==> src/rtl/shift_add_mul_pkg.sv <==
// Shared types and constants for the shift_add_mul sequential multiplier.
// The package name is fixed by the surrounding datapath, not by the file name.
package mul_seq_pkg;

  typedef enum logic [1:0] {
    S_IDLE,
    S_RUN,
    S_DONE
  } state_t;

  localparam int DEFAULT_WIDTH = 32;

  // The counter must hold WIDTH itself, which is one past the last step index.
  function automatic int cnt_width(input int width);
    return $clog2(width) + 1;
  endfunction

endpackage

==> src/rtl/shift_add_mul_if.sv <==
// Operand/product valid-ready bundle for shift_add_mul.
// The master side is the pipeline control; the slave side is the multiplier.
interface shift_add_mul_if
  import mul_seq_pkg::*;
#(
  parameter int WIDTH = DEFAULT_WIDTH
);

  logic               in_valid;
  logic               in_ready;
  logic [WIDTH-1:0]   a;
  logic [WIDTH-1:0]   b;
  logic               out_valid;
  logic               out_ready;
  logic [2*WIDTH-1:0] product;

  modport master (
    output in_valid,
    output a,
    output b,
    output out_ready,
    input  in_ready,
    input  out_valid,
    input  product
  );

  modport slave (
    input  in_valid,
    input  a,
    input  b,
    input  out_ready,
    output in_ready,
    output out_valid,
    output product
  );

endinterface

==> src/rtl/shift_add_mul_add.sv <==
// add_cout: purely combinational WIDTH-bit ripple-carry adder with carry-out.
// Built as an explicit full-adder chain so it maps to one carry chain.
module add_cout #(
  parameter int WIDTH = 32
) (
  input  logic [WIDTH-1:0] a,
  input  logic [WIDTH-1:0] b,
  output logic [WIDTH-1:0] sum,
  output logic             cout
);

  logic [WIDTH:0] carry;

  assign carry[0] = 1'b0;

  for (genvar gi = 0; gi < WIDTH; gi++) begin : g_fa
    assign sum[gi]     = a[gi] ^ b[gi] ^ carry[gi];
    assign carry[gi+1] = (a[gi] & b[gi]) | (carry[gi] & (a[gi] ^ b[gi]));
  end

  assign cout = carry[WIDTH];

endmodule

==> src/rtl/shift_add_mul.sv <==
// shift_add_mul: multi-cycle unsigned MUL unit, one shift-and-add step per clock.
// Define MUL_EARLY_EXIT_EN to finish as soon as the remaining multiplier bits are zero.
module shift_add_mul
  import mul_seq_pkg::*;
#(
  parameter int WIDTH = DEFAULT_WIDTH
) (
  input  logic           clk,
  input  logic           rst,
  shift_add_mul_if.slave bus
);

  localparam int             CW        = cnt_width(WIDTH);
  localparam logic [CW-1:0]  LAST_STEP = CW'(WIDTH - 1);

  state_t           state_q,   state_d;
  logic [WIDTH-1:0] mcand_q,   mcand_d;
  logic [WIDTH-1:0] mplr_q,    mplr_d;
  logic [WIDTH-1:0] acc_hi_q,  acc_hi_d;
  logic [WIDTH-1:0] prod_lo_q, prod_lo_d;
  logic [CW-1:0]    cnt_q,     cnt_d;

  logic [WIDTH-1:0] addend;
  logic [WIDTH-1:0] sum;
  logic             cout;

  assign addend = mplr_q[0] ? mcand_q : '0;

  add_cout #(
    .WIDTH (WIDTH)
  ) u_add (
    .a    (acc_hi_q),
    .b    (addend),
    .sum  (sum),
    .cout (cout)
  );

`ifdef MUL_EARLY_EXIT_EN
  // With no multiplier bits left, the remaining steps would only shift right.
  logic [CW-1:0]      steps_left;
  logic [2*WIDTH-1:0] drained;

  assign steps_left = CW'(WIDTH) - cnt_q;
  assign drained    = {acc_hi_q, prod_lo_q} >> steps_left;
`endif

  always_comb begin
    state_d   = state_q;
    mcand_d   = mcand_q;
    mplr_d    = mplr_q;
    acc_hi_d  = acc_hi_q;
    prod_lo_d = prod_lo_q;
    cnt_d     = cnt_q;

    unique case (state_q)
      S_IDLE: begin
        if (bus.in_valid) begin
          mcand_d   = bus.a;
          mplr_d    = bus.b;
          acc_hi_d  = '0;
          prod_lo_d = '0;
          cnt_d     = '0;
          state_d   = S_RUN;
        end
      end

      S_RUN: begin
`ifdef MUL_EARLY_EXIT_EN
        if (mplr_q == '0) begin
          {acc_hi_d, prod_lo_d} = drained;
          state_d               = S_DONE;
        end else begin
`else
        begin
`endif
          // Carry-out becomes the new top bit; the sum's LSB retires into prod_lo.
          acc_hi_d  = {cout, sum[WIDTH-1:1]};
          prod_lo_d = {sum[0], prod_lo_q[WIDTH-1:1]};
          mplr_d    = mplr_q >> 1;
          cnt_d     = cnt_q + CW'(1);
          if (cnt_q == LAST_STEP) begin
            state_d = S_DONE;
          end
        end
      end

      S_DONE: begin
        if (bus.out_ready) begin
          state_d = S_IDLE;
        end
      end

      default: begin
        state_d = S_IDLE;
      end
    endcase
  end

  always_ff @(posedge clk or posedge rst) begin
    if (rst) begin
      state_q   <= S_IDLE;
      mcand_q   <= '0;
      mplr_q    <= '0;
      acc_hi_q  <= '0;
      prod_lo_q <= '0;
      cnt_q     <= '0;
    end else begin
      state_q   <= state_d;
      mcand_q   <= mcand_d;
      mplr_q    <= mplr_d;
      acc_hi_q  <= acc_hi_d;
      prod_lo_q <= prod_lo_d;
      cnt_q     <= cnt_d;
    end
  end

  assign bus.in_ready  = (state_q == S_IDLE);
  assign bus.out_valid = (state_q == S_DONE);
  assign bus.product   = {acc_hi_q, prod_lo_q};

endmodule

==> src/flat_wrapper.sv <==
// flat-port wrapper written by rule: the top's interface ports become plain ports
module shift_add_mul_flat import mul_seq_pkg::*;
#(
  parameter int WIDTH = DEFAULT_WIDTH
)
  (clk, rst, bus_in_valid, bus_a, bus_b, bus_out_ready, bus_in_ready, bus_out_valid, bus_product);
  shift_add_mul_if #(.WIDTH(WIDTH)) bus_i ();
  input  logic clk;
  input  logic rst;
  input wire logic [$bits(bus_i.in_valid)-1:0] bus_in_valid;
  input wire logic [$bits(bus_i.a)-1:0] bus_a;
  input wire logic [$bits(bus_i.b)-1:0] bus_b;
  input wire logic [$bits(bus_i.out_ready)-1:0] bus_out_ready;
  output wire logic [$bits(bus_i.in_ready)-1:0] bus_in_ready;
  output wire logic [$bits(bus_i.out_valid)-1:0] bus_out_valid;
  output wire logic [$bits(bus_i.product)-1:0] bus_product;
  assign bus_i.in_valid = bus_in_valid;
  assign bus_i.a = bus_a;
  assign bus_i.b = bus_b;
  assign bus_i.out_ready = bus_out_ready;
  assign bus_in_ready = bus_i.in_ready;
  assign bus_out_valid = bus_i.out_valid;
  assign bus_product = bus_i.product;
  shift_add_mul #(.WIDTH(WIDTH)) u_core (.clk(clk), .rst(rst), .bus(bus_i));
endmodule
==> config.mk <==
export PLATFORM = asap7
export DESIGN_NAME = shift_add_mul_flat
export DESIGN_NICKNAME = d
export VERILOG_FILES = /design/src/rtl/shift_add_mul_pkg.sv /design/src/rtl/shift_add_mul_if.sv /design/src/rtl/shift_add_mul_add.sv /design/src/rtl/shift_add_mul.sv /design/src/flat_wrapper.sv
export SDC_FILE = /design/constraint.sdc
export NUM_CORES = 1
export LEC_CHECK = 0
export ABC_AREA = 1
export BUFFER_PORTS_ARGS = -buffer_cell BUFx3_ASAP7_75t_R
export CAP_MARGIN = 0
export CORE_UTILIZATION = 52
export CORNER = BC
export CTS_CLUSTER_SIZE = 40
export DETAILED_ROUTE_END_ITERATION = 7
export PLACE_DENSITY = 0.79
export SLEW_MARGIN = 20
export SYNTH_ARGS = -nofsm -noshare
export SYNTH_HDL_FRONTEND = slang
export SYNTH_HIERARCHICAL = 1
export SYNTH_MINIMUM_KEEP_SIZE = 0
export SYNTH_SLANG_ARGS = --single-unit
export TNS_END_PERCENT = 20
==> constraint.sdc <==
# times in ps, capacitances in fF
create_clock -name clk -period 855 [get_ports clk]
set_input_delay 128.25 -clock clk [delete_from_list [all_inputs] [get_ports clk]]
set_output_delay 128.25 -clock clk [all_outputs]
set_load 0.5 [all_outputs]
=== Yosys cells after proc, flatten, opt, wreduce, memory -nomap -nowiden ===
Index checks and enable logic that the tools add are counted.

* Flip-flop bits (word level): 136
* Logic and storage cells: 187
* Bits of input ports: 68
* Output and inout port bits: 66

* Eq/ne operators: 6
* $add $sub $neg: 1
* Reduce and logical (&&, ||, !) cells: 5
* Muxes and demuxes: 12
* Bitwise gates (word level): 157

{| class="wikitable"
|+ Operators by type and width
! operator !! count
|-
| $pmux 32 s2 || 3
|-
| $mux 32 || 3
|-
| $and 1x1->1 || 63
|-
| $xor 1x1->1 || 63
|-
| $or 1x1->1 || 31
|-
| $pmux 6 s2 || 1
|-
| $add 6x1->6 const B || 1
|-
| $eq 6x5->1 const B || 1
|-
| $mux 2 || 3
|-
| $mux 6 || 1
|-
| $pmux 2 s3 || 1
|-
| $ne 2x2->1 const B || 2
|-
| $reduce_and 2->1 || 2
|-
| $reduce_and 3->1 || 1
|-
| $eq 2x1->1 const B || 1
|-
| $eq 2x2->1 const B || 1
|-
| $logic_not 2->1 || 1
|-
| $ne 2x1->1 const B || 1
|-
| $reduce_bool 2->1 || 1
|}

=== Logic depth before layout (Yosys ltp) ===
Gate-level depths: netlist of run 1.

* Depth in word-level cells: 65
* Gate-level depth with buffers: 66
* Gate-level depth less buffers: 65

=== Modules after synthesis ===
The synthesis of run 1 kept the hierarchy.

{| class="wikitable"
|+ By module, submodules not included
! module !! cells an instance !! area each (sq um) !! sequential area each (sq um) !! instances
|-
| shift_add_mul || 563 || 89.944 || 51.555 || 1
|-
| add_cout || 95 || 9.302 || 0.000 || 1
|}

=== Worst setup path after synthesis of run 1 ===
OpenSTA, ideal clock, no wires.

* Path type: register to register
* Start: reg u_core.mplr_q[0]
* End: reg u_core.acc_hi_q[30]
* Library setup time: 14.8 ps
* Stages on the path, launching flop included: 67
* Buffers on the path: 1
* Data required time: 840.2 ps
* Setup slack: -125.7 ps
* Data arrival time: 965.8 ps
* Period minus slack after synthesis: 980.7 ps
* Cell sequence: DFFASRHQNx1 -> BUFx2 -> NOR2x1 -> AND2x2 -> FAx1 -> INVx1 -> FAx1 -> INVx1 -> FAx1 -> INVx1 -> FAx1 -> INVx1 -> FAx1 -> INVx1 -> FAx1 -> INVx1 -> FAx1 -> INVx1 -> (+31 left out) -> INVx1 -> FAx1 -> INVx1 -> FAx1 -> INVx1 -> FAx1 -> INVx1 -> FAx1 -> INVx1 -> FAx1 -> INVx1 -> FAx1 -> INVx1 -> FAx1 -> INVx1 -> FAx1 -> INVx1 -> AO22x1

* Cells in the longest elaborated chain, start to end: 64
* Elaborated cells on any way between the ends: 125
* Classes of those cells: mux (2); bitwise (123)

{| class="wikitable"
|+ Ends and longest elaborated chain
! item !! RTL line !! RTL
|-
| from (decl) || shift_add_mul.sv:18 || <nowiki>logic [WIDTH-1:0] mplr_q, mplr_d;</nowiki>
|-
| from (signal assigned) || shift_add_mul.sv:110 || <nowiki>mplr_q <= mplr_d;</nowiki>
|-
| $mux 32 || shift_add_mul.sv:27 || <nowiki>assign addend = mplr_q[0] ? mcand_q : '0;</nowiki>
|-
| via u_core.addend[0] || shift_add_mul.sv:23 || <nowiki>logic [WIDTH-1:0] addend;</nowiki>
|-
| $and 1x1->1 (2 in series) || shift_add_mul_add.sv:18 || <nowiki>assign carry[gi+1] = (a[gi] & b[gi]) | (carry[gi] & (a[gi] ^ b[gi]));</nowiki>
|-
| $or 1x1->1 || shift_add_mul_add.sv:18 ||
|-
| $and 1x1->1 || shift_add_mul_add.sv:18 ||
|-
| $or 1x1->1 || shift_add_mul_add.sv:18 ||
|-
| $and 1x1->1 || shift_add_mul_add.sv:18 ||
|-
| $or 1x1->1 || shift_add_mul_add.sv:18 ||
|-
| (+49 left out) || n/a ||
|-
| $or 1x1->1 || shift_add_mul_add.sv:18 ||
|-
| $and 1x1->1 || shift_add_mul_add.sv:18 ||
|-
| $or 1x1->1 || shift_add_mul_add.sv:18 ||
|-
| $and 1x1->1 || shift_add_mul_add.sv:18 ||
|-
| $or 1x1->1 || shift_add_mul_add.sv:18 ||
|-
| $xor 1x1->1 || shift_add_mul_add.sv:17 || <nowiki>assign sum[gi] = a[gi] ^ b[gi] ^ carry[gi];</nowiki>
|-
| via u_core.sum[31] || shift_add_mul.sv:24 || <nowiki>logic [WIDTH-1:0] sum;</nowiki>
|-
| $pmux 32 s2 || shift_add_mul.sv:55 || <nowiki>unique case (state_q)</nowiki>
|-
| to (signal assigned) || shift_add_mul.sv:111 || <nowiki>acc_hi_q <= acc_hi_d;</nowiki>
|-
| to (decl) || shift_add_mul.sv:19 || <nowiki>logic [WIDTH-1:0] acc_hi_q, acc_hi_d;</nowiki>
|}

The timed path passes the listed nets, and every way through them passes these cells.
A chain may end at the register's enable or synchronous reset.

=== Final worst setup path of run 1 ===
Ends and elaborated chain as after synthesis.

==> results list, run 1 <==
- The worst setup path is captured at a register.
- For this run, global-route usage on M3 was measured as 0.176.
* Per-cell via count in the routed design: 6.12
* Routed length per placed instance: 1.65 um
* Top cell family by delay on the critical path: adder cells
- Die H: 15.8 um
- The library cells used most frequently in the layout, excluding fill and tap cells, are BUFx3_ASAP7_75t_R (150), DFFASRHQNx1_ASAP7_75t_R (136), TIEHIx1_ASAP7_75t_R (136).
- Critical setup path kind: register to register
- Fin worst setup slack: -160 ps
- The routed design could run at a clock period as short as 1015 ps.
* Reg clk slew, reported paths: 11 ps
* Pre-Repair DR Iteration Count: 4
* M2 track demand over resource in global routing: 0.199
- Slew Limit Fails: 0
- Routing usage on M4: 0.0304
- Smallest hold slack: 39.6 ps
- Startpoint class of the critical path: register
- The final layout contains 1023 nets.
* Number of hold violations in the final report: 0
* Max-slew headroom: 0.219
- Entering global routing, the biggest net connects 99 pins.
- Iter 0 DRT Violations: 171
* RSZ-0062 raised after global routing: true
* Residual DRC count: 0
- Setup violations remaining at the end of the flow were counted as 7.
* Worst reg2reg path endpoint: u_core/acc_hi_q[30]$_DFFE_PP0P_
- Between clock sinks in the finished design, the worst skew comes to 3.86 ps.
* Max frequency: 985 MHz
* Tightest Pin Transition: 250 ps
* Path type of the worst min-delay path: register to register
* Die area: 250 sq um
- After synthesis the cells add up to 99.2 sq um.
* Critical Path Fanout Max: 4
- Max-cap violations in this run came to 0.
* DR vias: 6338
- Violated checks: negative setup slack
- The number of buffers and inverters on the critical path is 31.
* Placeable core region: 186 sq um
- Number of antenna cells inserted: 0
- Of all cell types, the one taking the most synthesized area is DFFASRHQNx1_ASAP7_75t_R.
* Initial cell density of the core: 0.534
- Across all register-to-register paths, the minimum setup slack is -160 ps.
* Endpoint with the worst hold slack: u_core/cnt_q[5]$_DFFE_PP0P_
* Mapped Avg Cell Area: 0.151 sq um
- Area added between synthesis and finish: 24.8%
- Summed over all cells, the static leakage comes to 56.9 nW.
* First-pass GRT wire length: 2890 um
* Global-route usage over all layers: 0.0897
* Most used routing layer: M2
- Outcome: complete, but fails checks
- Synthesized netlist cell count: 658
* Source of the worst hold timing path: u_core/cnt_q[5]$_DFFE_PP0P_
- By area the synthesized netlist is led by DFFASRHQNx1_ASAP7_75t_R (52%), NOR2x1_ASAP7_75t_R (8.9%), FAx1_ASAP7_75t_R (6.4%), AO22x1_ASAP7_75t_R (5.9%), INVx1_ASAP7_75t_R (5.9%).
* Sequential share of the synthesized area: 0.519
- In this design, the stage delay of the slowest critical-path cell is 55 ps.
* HPWL after DPL: 1210 um
- Data arrival time of the critical path: 1061 ps
* Cell Pwr Density: 11300 nW/um^2
- Counting every sink on the clock net gives 136.
- The finished cells cover 124 sq um.
- Of the cells placed in the final design, the portion with a size suffix greater than 1 is 0.259.
* Required time of the critical path: 901 ps
- In the synthesized netlist the async set-or-reset flop fraction comes to 1.00.
- The root buffer cell chosen for the clock tree is BUFx4_ASAP7_75t_R.
- Total power after layout: 1.40 mW
- The total overflow left after global routing is 0.
* Final Util: 0.666
- Filler cell count in the final layout: 963
* Flip-flop and latch count after synthesis: 136
- Once placement finished, the instance area stood at 118 sq um.
- After floorplanning, the core was divided into 50 placement rows.
- Worst-case vdd ir drop: 3.13 mV
* Routability-driven placement congestion ratio: 0.546
- Reg2reg path depth: 65
- Worst Hold Depth: 1
- The share of synthesized area in the top cell type comes to 0.519.
* Worst Setup Slack post-DPL: -167 ps
- During synthesis, Yosys emitted a total of 34 warnings.
* Worst path slowest cell: DFFASRHQNx1_ASAP7_75t_R
- In this run, CTS created clock tree buffers numbering 17.
- CTS tree: done
- The die is 15.8 um wide.
- Total routed wirelength: 1710 um
* Commonest register cell after synthesis: DFFASRHQNx1_ASAP7_75t_R
- Critical register-to-register path startpoint: u_core/mplr_q[0]$_DFFE_PP0P_
- Input and output buffers added on the ports amount to 133.
- 134 I/O pins were placed.
- Hold buffer count at cts: 0
- The via count of the first global-routing pass was 6222.
- The clock reaches the later pin of the worst-skew pair after 62 ps.
- The library cell used most frequently in the layout, excluding fill and tap cells, is BUFx3_ASAP7_75t_R.
- Final worst-path cycle share: 1.19
- CTS max path bufs: 2
- In this run, distinct cell masters in the synthesized netlist total 22.
- Antenna Violating Nets Remaining: 0
* Clock H-tree levels: 4
worst reg2reg max path: cells and delay by family (launching register included):
family / cells / stage delay [ps]
flip-flops: 1 / 55
AND/OR/NAND/NOR: 2 / 28
adder cells (fa/ha/maj): 31 / 531
buffers and inverters: 31 / 370
AO/OA/AOI/OAI: 1 / 17
cell families after synthesis:
group	count (synthesis)	synth area share
buffers and inverters	174	0.0906
AOI/OAI and AO/OA	169	0.193
and+or+nand+nor	145	0.129
DFF	136	0.519
adders and majority gates	31	0.0638
xor gates and xnor gates	2	0.00338
other	1	0.000441
sequential cells by signal, indices dropped and copies added (netlist names):
name / count
u_core/cnt_q: 6
u_core/mcand_q: 32
u_core/prod_lo_q: 32
u_core/acc_hi_q: 32
u_core/mplr_q: 32
u_core/state_q: 2
area by class of cell:
| cell class | count | area [sq um] | share of cell area |
|---|---|---|---|
| Tap cell | 100 | 2.92 | 0.0235 |
| Timing Repair Buffer | 150 | 13.1 | 0.106 |
| Multi-Input combinational cell | 347 | 38.8 | 0.313 |
| Clock inverter | 4 | 0.306 | 0.00247 |
| Sequential cell | 136 | 51.6 | 0.416 |
| Clock buffer | 27 | 5.21 | 0.0420 |
| Tie cell | 136 | 5.95 | 0.0480 |
| Inverter | 136 | 6.02 | 0.0486 |
Yosys cell counts, types with 3 or more instances:
master                   count
AO22x1_ASAP7_75t_R          45
INVx1_ASAP7_75t_R          133
FAx1_ASAP7_75t_R            31
OAI21x1_ASAP7_75t_R          5
AO22x2_ASAP7_75t_R          20
AOI21x1_ASAP7_75t_R         34
NAND2x1_ASAP7_75t_R          7
AND2x2_ASAP7_75t_R          33
BUFx3_ASAP7_75t_R           11
BUFx2_ASAP7_75t_R           26
AO21x1_ASAP7_75t_R          63
INVx2_ASAP7_75t_R            3
NOR2x1_ASAP7_75t_R         101
DFFASRHQNx1_ASAP7_75t_R    136
metal layers:
layer,vias up,routed length (um)
M5,0,106
M1,2380,-
M3,344,841
M2,3516,615
M6,0,0
M7,-,0
M4,98,147
where the power goes:
part | internal (mW) | switching (mW) | leakage [nW]
registers | 0.404 | 0.0609 | 15.6
clock network | 0.170 | 0.0937 | 5.10
logic | 0.348 | 0.325 | 36.3
total | 0.923 | 0.479 | 56.9
how the worst max path moves through the flow:
stage | start | to | slack, ps | depth (start not counted)
after floorplan | u_core/mplr_q[0]$_DFFE_PP0P_ | u_core/acc_hi_q[30]$_DFFE_PP0P_ | -122 | 66
after detailed placement | u_core/mplr_q[0]$_DFFE_PP0P_ | u_core/acc_hi_q[30]$_DFFE_PP0P_ | -167 | 65
after CTS | u_core/mplr_q[0]$_DFFE_PP0P_ | u_core/acc_hi_q[30]$_DFFE_PP0P_ | -168 | 65
final | u_core/mplr_q[0]$_DFFE_PP0P_ | u_core/acc_hi_q[30]$_DFFE_PP0P_ | -160 | 65
after global routing | u_core/mplr_q[0]$_DFFE_PP0P_ | u_core/acc_hi_q[30]$_DFFE_PP0P_ | -222 | 65
after global placement | u_core/mplr_q[0]$_DFFE_PP0P_ | u_core/acc_hi_q[30]$_DFFE_PP0P_ | -153 | 65
what timing repair did:
item	CTS	global route
pin swaps	2	0
endpoints found under the setup margin	7	9
resized for setup	1	0
setup buffers	0	0
stage by stage:
| stage | cells | TNS, ps |
|---|---|---|
| 2_1_floorplan | 793 | -428 |
| 6_report | 1036 | -670 |
| 5_1_grt | 1036 | -1120 |
| 3_5_place_dp | 1005 | -704 |
| 3_3_place_gp | 1005 | -618 |
| 4_1_cts | 1036 | -718 |
No activity file was read; power rests on OpenSTA's default activity.
==> run 2: changes to the inputs <==
--- a/config.mk
+++ b/config.mk
@@ -5,14 +5,16 @@
 export SDC_FILE = /design/constraint.sdc
 export NUM_CORES = 1
 export LEC_CHECK = 0
-export ABC_AREA = 1
 export BUFFER_PORTS_ARGS = -buffer_cell BUFx3_ASAP7_75t_R
 export CAP_MARGIN = 0
-export CORE_UTILIZATION = 52
+export CELL_PAD_IN_SITES_DETAIL_PLACEMENT = 1
+export CELL_PAD_IN_SITES_GLOBAL_PLACEMENT = 2
+export CORE_UTILIZATION = 35
 export CORNER = BC
 export CTS_CLUSTER_SIZE = 40
 export DETAILED_ROUTE_END_ITERATION = 7
-export PLACE_DENSITY = 0.79
+export MAX_ROUTING_LAYER = M5
+export PLACE_DENSITY_LB_ADDON = 0.1
 export SLEW_MARGIN = 20
 export SYNTH_ARGS = -nofsm -noshare
 export SYNTH_HDL_FRONTEND = slang
==> results list, run 2 <==
- The run finished, with violations left.
- Violated checks: negative setup slack
- R2r setup slk: -166 ps (-6 ps)
- The worst setup timing slack at the placement stage was -176 ps (-9.06 ps).
* Share of cells above drive strength 1: 0.280 (+0.0212)
- The final layout net count is 1022 (-0.098%).
* Required time of the critical path: 901 ps (about the same)
- The number of vias per cell came to 6.44 (+5.2%).
- The worst-case vdd ir drop is 2.66 mV (-15%).
* Unique cell type count in the Yosys netlist: 24 (+9.1%)
- The global-route total usage across every layer was 0.0995 (+0.00971).
- The first-iteration detailed-routing DRC count came to 168 (-1.8%).
* Data arrival time of the critical path: 1067 ps (+6 ps)
- The minimum period implied by the final worst setup slack came to 1021 ps (+5.72 ps).
* Io pins: 134 (unchanged)
- Largest net degree at the start of global routing: 73 (-26%)
- Commonest register cell after synthesis: DFFASRHQNx1_ASAP7_75t_R
- Final std cells w/o fill: 1055 (+1.8%)
- The final hold violation count is 0 (unchanged).
* Final worst-path cycle share: 1.19 (+0.00669)
* Filler cell count in the final layout: 1762 (+83%)
- Syn Std Cell Area: 98.8 sq um (-0.50%)
- Total routed wirelength: 2140 um (+25%)
* Number of rows in the core area: 61 (+22%)
* Total of max-cap violations: 0 (unchanged)
- The total placed cells including tap cells is 1023 (+1.8%).
* Dominant combinational cell family by area after synthesis: compound AO/OA/AOI/OAI gates
* Endpoint kind of the worst setup timing path: register
- STA classifies the critical path startpoint as a register.
- Buffers inserted during post-CTS setup optimization: 0 (unchanged)
* Compound-cell area share of the yosys netlist: 0.201 (+0.00806)
- TritonCTS built the clock tree.
- The final total negative setup slack is -714 ps (-44.1 ps).
* Post-synthesis xor/xnor area fraction: 0.00177 (-0.00161)
- Quantity of I/O buffers inserted on ports: 133 (unchanged)
- Cell Pwr Density: 12600 nW/um^2 (+12%)
* First-pass GRT wire length: 3440 um (+19%)
- Top cell types by occurrence after synthesis: INVx1_ASAP7_75t_R (161), DFFASRHQNx1_ASAP7_75t_R (136), AO32x1_ASAP7_75t_R (66), OA21x2_ASAP7_75t_R (35), BUFx2_ASAP7_75t_R (34)
- Initial cell density of the core: 0.358 (-0.176)
- The final antenna diode count was 0 (unchanged).
* Synth top area share: 0.522 (+0.00261)
- Routed length per placed instance: 2.02 um (+23%)
* M3 Routed Length: 1100 um (+31%)
* DR vias: 6793 (+7.2%)
- The maximum level of the CTS H-tree came to 4 (unchanged).
- The routed length on M4 came to 157 um (+6.8%).
* Total power after layout: 1.55 mW (+11%)
- The clock latency of the later-clocked register in the worst-skew pair came to 63 ps (about the same).
- In the layout the commonest cells are INVx1_ASAP7_75t_R (160), BUFx3_ASAP7_75t_R (153), DFFASRHQNx1_ASAP7_75t_R (136), TIEHIx1_ASAP7_75t_R (136), AO32x1_ASAP7_75t_R (66).
- The largest buffer count on any clock path is 2 (unchanged).
* Largest cells by area after synthesis: DFFASRHQNx1_ASAP7_75t_R (52%), AO32x1_ASAP7_75t_R (7.8%), INVx1_ASAP7_75t_R (7.1%), FAx1_ASAP7_75t_R (6.4%), AOI21x1_ASAP7_75t_R (3.8%)
- The library cell used most frequently in the layout, excluding fill and tap cells, is INVx1_ASAP7_75t_R.
- The die height was 18.8 um (+19%).
* Slew Limit Fails: 0 (unchanged)
- The via count of the first global-routing pass was 6975 (+12%).
* Reg clk slew, reported paths: 12 ps (about the same)
* Total CTS buffers: 17 (unchanged)
* Clock tree sinks: 136 (unchanged)
- DIE WIDTH: 18.8 um (+19%)
- Setup violators final: 7 (unchanged)
* Most used standard cell by instance count after synthesis: INVx1_ASAP7_75t_R
* CP peak stage delay: 56 ps (about the same)
- The simple logic cell fraction of the synthesized area came to 0.0954 (-0.0338).
- The fmax was 979 MHz (-0.56%).
- The antenna violation net count after detailed routing was 0 (unchanged).
- The slowest stage of the critical path belongs to the cell DFFASRHQNx1_ASAP7_75t_R.
- Final Util: 0.446 (-0.220)
- Sum of overflow across all layers after global routing: 0 (unchanged)
- Pre-Repair DR Iteration Count: 4 (unchanged)
* Cell at the root of the clock tree: BUFx4_ASAP7_75t_R
* Flip-flop and latch count after synthesis: 136 (unchanged)
* Cell taking the most area after synthesis: DFFASRHQNx1_ASAP7_75t_R
- The slew at the pin closest to its max-slew limit came to 195 ps (-54.8 ps).
- Sequential share of the synthesized area: 0.522 (+0.00261)
* Synthesized-area fraction occupied by adder cells: 0.0641 (+0.000320)
- The share of synthesized registers carrying an async set or reset was 1.00 (unchanged).
* Critical Path Fanout Max: 4 (unchanged)
* Mapped Avg Cell Area: 0.149 sq um (-1.3%)
- The warning count from the yosys run came to 34 (unchanged).
- The routed length on M2 came to 802 um (+30%).
* Area added between synthesis and finish: 24.5%
- Worst setup skew after layout: 4.61 ps (+0.751 ps)
- HPWL after DPL: 1420 um (+17%)
- Die area: 353 sq um (+41%)
- Path type of the worst min-delay path: register to register
- Routability-driven placement congestion ratio: 0.548 (+0.35%)
- The final worst-path setup slack came to -166 ps (-5.72 ps).
* Residual DRC count: 0 (unchanged)
* RSZ-0062 raised after global routing: true
* Leakage power of the design: 57.8 nW (+1.6%)
- The post-synthesis cell count was 663 (+0.76%).
- The worst-case headroom to the max-slew limit is 0.390 (+0.171).
* Critical setup path kind: register to register
- The core area came to 276 sq um (+48%).
run 2: path summary, 6_finish.rpt:
check,start,end,cells after the start
hold reg to reg,u_core/mplr_q[15]$_DFFE_PP0P_,u_core/mplr_q[15]$_DFFE_PP0P_,1
setup / recovery,u_core/mplr_q[0]$_DFFE_PP0P_,u_core/acc_hi_q[30]$_DFFE_PP0P_,65
setup reg to reg,u_core/mplr_q[0]$_DFFE_PP0P_,u_core/acc_hi_q[30]$_DFFE_PP0P_,65
hold / removal,u_core/mplr_q[15]$_DFFE_PP0P_,u_core/mplr_q[15]$_DFFE_PP0P_,1
max in group asynchronous,rst,u_core/acc_hi_q[6]$_DFFE_PP0P_,3
min in group asynchronous,rst,u_core/prod_lo_q[0]$_DFFE_PP0P_,2
run 2: final cells by class:
type	instances	area, sq um	area share
well taps	122	3.56	0.0289
inverters	163	7.22	0.0587
clock buffers	18	3.44	0.0280
multi-input cells	313	35.9	0.292
repair buffers	156	14.3	0.117
clock inverters	11	0.948	0.00771
flip-flops and latches	136	51.6	0.419
tie cells	136	5.95	0.0484
run 2: cells by family (layout without fill, tap and decap cells):
logic type,after synthesis,count (layout)
buf+inv,213,348
compound gates,175,175
flops,136,136
simple gates,106,106
fa+ha+maj,31,31
other cells,1,136
xor+xnor,1,1
run 2: per-stage QoR:
| stage | cell area, sq um | hold slack (ps) |
|---|---|---|
| 5_1_grt | 123 | 40.7 |
| 3_3_place_gp | 118 | 38.7 |
| 6_report | 123 | 39.4 |
| 3_5_place_dp | 118 | 39.3 |
| 2_1_floorplan | 105 | 37.5 |
| 4_1_cts | 122 | 39.5 |
run 2: timing repair:
item | CTS | global route
endpoints found under the setup margin | 8 | 9
hold buffers | 0 | 0
gates resized for setup | 1 | 0
cloned | 0 | 0
pin swaps | 3 | 1
run 2: report_power, final:
group / internal, mW / switching [mW] / total [mW]
logic: 0.442 / 0.399 / 0.841
clock network: 0.120 / 0.101 / 0.221
registers: 0.415 / 0.0782 / 0.493
run 2: worst max-delay path: cells and delay by family, from the launching register on:
family | cells | cell delay (ps)
flops | 1 | 56
fa+ha+maj | 31 | 528
compound gates | 1 | 18
simple gates | 2 | 28
buf+inv | 31 | 371
run 2: layer usage:
metal	track usage	vias up	part of all wire
M7	-	-	0
M6	-	0	0
M5	0.0215	0	0.036
M4	0.0239	83	0.074
M3	0.163	352	0.51
M2	0.164	3877	0.38
M1	-	2481	-
==> run 3: changes to the inputs <==
--- a/config.mk
+++ b/config.mk
@@ -9,11 +9,12 @@
 export CAP_MARGIN = 0
 export CELL_PAD_IN_SITES_DETAIL_PLACEMENT = 1
 export CELL_PAD_IN_SITES_GLOBAL_PLACEMENT = 2
+export CORE_ASPECT_RATIO = 1.75
+export CORE_MARGIN = 1.5
 export CORE_UTILIZATION = 35
 export CORNER = BC
 export CTS_CLUSTER_SIZE = 40
 export DETAILED_ROUTE_END_ITERATION = 7
-export MAX_ROUTING_LAYER = M5
 export PLACE_DENSITY_LB_ADDON = 0.1
 export SLEW_MARGIN = 20
 export SYNTH_ARGS = -nofsm -noshare
==> results list, run 3 (same netlist as run 2, synthesis figures left out) <==
* Outcome: complete, but fails checks
- The final reports fail on negative setup slack.
- The via count of the first global-routing pass is 7066 (+1.3%).
* Residual DRC count: 0 (unchanged)
- Required time of the critical path: 898 ps (-3 ps)
- First-pass GRT wire length: 3690 um (+7.4%)
- Tightest Pin Transition: 200 ps (+5.24 ps)
- Largest net degree at the start of global routing: 74 (+1.4%)
- CTS tree: done
- Max frequency: 974 MHz (-0.55%)
- STA classifies the critical path startpoint as a register.
- Critical setup path kind: register to register
- The number of hold-repair buffers added at the cts stage was 0 (unchanged).
* Die H: 25.2 um (+34%)
* DIE WIDTH: 15.7 um (-16%)
* CTS max path bufs: 2 (unchanged)
- Top cell family by delay on the critical path: adder cells
* Layout Nets: 1023 (+0.098%)
- Endpoint kind of the worst setup timing path: register
- The final weighted congestion of routability-driven global placement came to 0.536 (-2.2%).
- Worst path bufs/invs: 31 (unchanged)
- HPWL after DPL: 1550 um (+9.3%)
* Buffers inserted during post-CTS setup optimization: 0 (unchanged)
* Data arrival time of the critical path: 1070 ps (+2 ps)
- The biggest cell delay along the critical path was 54 ps (about the same).
- The number of filler cells placed in the layout is 1755 (-0.40%).
- Total power after layout: 1.68 mW (+7.9%)
* Layout Cell Area excl Fill: 127 sq um (+3.3%)
* Leakage power of the design: 61.0 nW (+5.4%)
- The clock-pin slew on the worst setup and hold paths is 9 ps (-3 ps).
- The minimum period implied by the final worst setup slack came to 1027 ps (+5.61 ps).
- The number of vias per cell was 6.17 (-4.2%).
- M4 wire len: 182 um (+16%)
- The reported max-cap violation count is 0 (unchanged).
- The tree is rooted in a BUFx8_ASAP7_75t_R.
- The count of port buffers added during placement came to 133 (unchanged).
- Die area: 396 sq um (+12%)
* Placeable core region: 276 sq um (+0.23%)
- Sum of overflow across all layers after global routing: 0 (unchanged)
- Highest layer used for signal routing: M5
* Io pins: 134 (unchanged)
- Area added between synthesis and finish: 28.6%
- The power per cell area was 13200 nW/um^2 (+4.4%).
- Total routed wirelength: 2280 um (+6.9%)
* Initial cell density of the core: 0.357 (-0.000831)
* Path type of the worst min-delay path: register to register
- Routed length on M2: 808 um (+0.75%)
- Routed length per placed instance: 2.08 um (+2.7%)
* Share of cells above drive strength 1: 0.283 (+0.00307)
- Leading cell types in the layout, fill and taps excluded: INVx1_ASAP7_75t_R (160), BUFx3_ASAP7_75t_R (153), DFFASRHQNx1_ASAP7_75t_R (136), TIEHIx1_ASAP7_75t_R (136), AO32x1_ASAP7_75t_R (66)
* Critical Path Fanout Max: 4 (unchanged)
* DR vias: 6780 (-0.19%)
- Setup repair after global routing could not meet its margin everywhere.
- The clock net sink count came to 136 (unchanged).
* Slew Limit Fails: 0 (unchanged)
- Iter 0 DRT Violations: 179 (+6.5%)
- Max-slew headroom: 0.374 (-0.0164)
- The worst-case vdd ir drop was 3.14 mV (+18%).
- M3 Routed Length: 1210 um (+10%)
* Final Util: 0.460 (+0.0138)
* Number of antenna cells inserted: 0 (unchanged)
* Global-route usage over all layers: 0.0729 (-0.0266)
- Pre-Repair DR Iteration Count: 4 (unchanged)
* Post-DP Area: 119 sq um (+0.99%)
- The number of CTS-inserted buffers is 17 (unchanged).
- The row count came to 81 (+33%).
- Clock H-tree levels: 4 (unchanged)
- Leaving out fill and tap cells, the most frequent cell in the layout is INVx1_ASAP7_75t_R.
- Smallest hold slack: 39.1 ps (-0.281 ps)
- Worst path slowest cell: DFFASRHQNx1_ASAP7_75t_R
- The clock latency of the later-clocked register in the worst-skew pair was 60 ps (-3 ps).
* Antenna Violating Nets Remaining: 0 (unchanged)
* Fin worst setup slack: -172 ps (-5.61 ps)
* Number of hold violations in the final report: 0 (unchanged)
- The count of final setup violators came to 7 (unchanged).
- Worst setup skew after layout: 4.31 ps (-0.302 ps)
- Final worst-path cycle share: 1.20 (+0.00656)
run 3: cell types whose count changed in the layout (fill, tap and decap cells not counted), moves of 2 or more:
cell / delta
BUFx2_ASAP7_75t_R: +8
BUFx8_ASAP7_75t_R: +4
BUFx16f_ASAP7_75t_R: +15
BUFx10_ASAP7_75t_R: -16
INVx5_ASAP7_75t_R: -4
INVx3_ASAP7_75t_R: -5
INVx4_ASAP7_75t_R: -2
BUFx12_ASAP7_75t_R: +5
run 3: worst register-to-register path: cells and delay by family, from the launching register on:
kind | cells | stage delay, ps
fa+ha+maj | 31 | 535
buf+inv | 31 | 375
flops | 1 | 54
simple gates | 2 | 29
compound gates | 1 | 18
run 3: routing by layer:
layer,global-route usage,up-vias
M7,0,-
M6,0,0
M5,0.0268,0
M4,0.0300,68
M3,0.156,338
M2,0.142,3888
M1,-,2486
run 3: where the power goes:
part	internal, mW	switching (mW)
Combinational	0.446	0.403
Sequential	0.416	0.0776
Clock	0.230	0.104
run 3: layout make-up:
class                   instances  area (sq um)  area share
clock buffers                  32          7.19      0.0566
tie cells                     136          5.95      0.0468
flip-flops and latches        136          51.6       0.406
inverters                     163          7.22      0.0568
well taps                     162          4.72      0.0372
repair buffers                157          14.5       0.114
multi-input cells             313          35.9       0.283
run 3: worst paths after layout:
kind / startpoint / to / slack (ps) / cells after the start
min: u_core/mplr_q[2]$_DFFE_PP0P_ / u_core/mplr_q[2]$_DFFE_PP0P_ / 39 / 1
max reg2reg: u_core/mplr_q[0]$_DFFE_PP0P_ / u_core/acc_hi_q[30]$_DFFE_PP0P_ / -172 / 65
max in group asynchronous: rst / u_core/prod_lo_q[16]$_DFFE_PP0P_ / 617 / 3
max: u_core/mplr_q[0]$_DFFE_PP0P_ / u_core/acc_hi_q[30]$_DFFE_PP0P_ / -172 / 65
min in group asynchronous: rst / u_core/prod_lo_q[13]$_DFFE_PP0P_ / 91 / 2
min reg2reg: u_core/mplr_q[2]$_DFFE_PP0P_ / u_core/mplr_q[2]$_DFFE_PP0P_ / 39 / 1
run 3: what timing repair did:
item,in CTS,in global routing
resized for setup,1,0
endpoints found under the setup margin,8,9
pin swaps,2,0
run 3: stage by stage:
step	setup slack [ps]	setup TNS (ps)	cells
2_1_floorplan	-124	-444	798
3_3_place_gp	-176	-768	1063
3_5_place_dp	-183	-814	1063
4_1_cts	-186	-846	1095
5_1_grt	-236	-1249	1099
6_report	-172	-747	1099
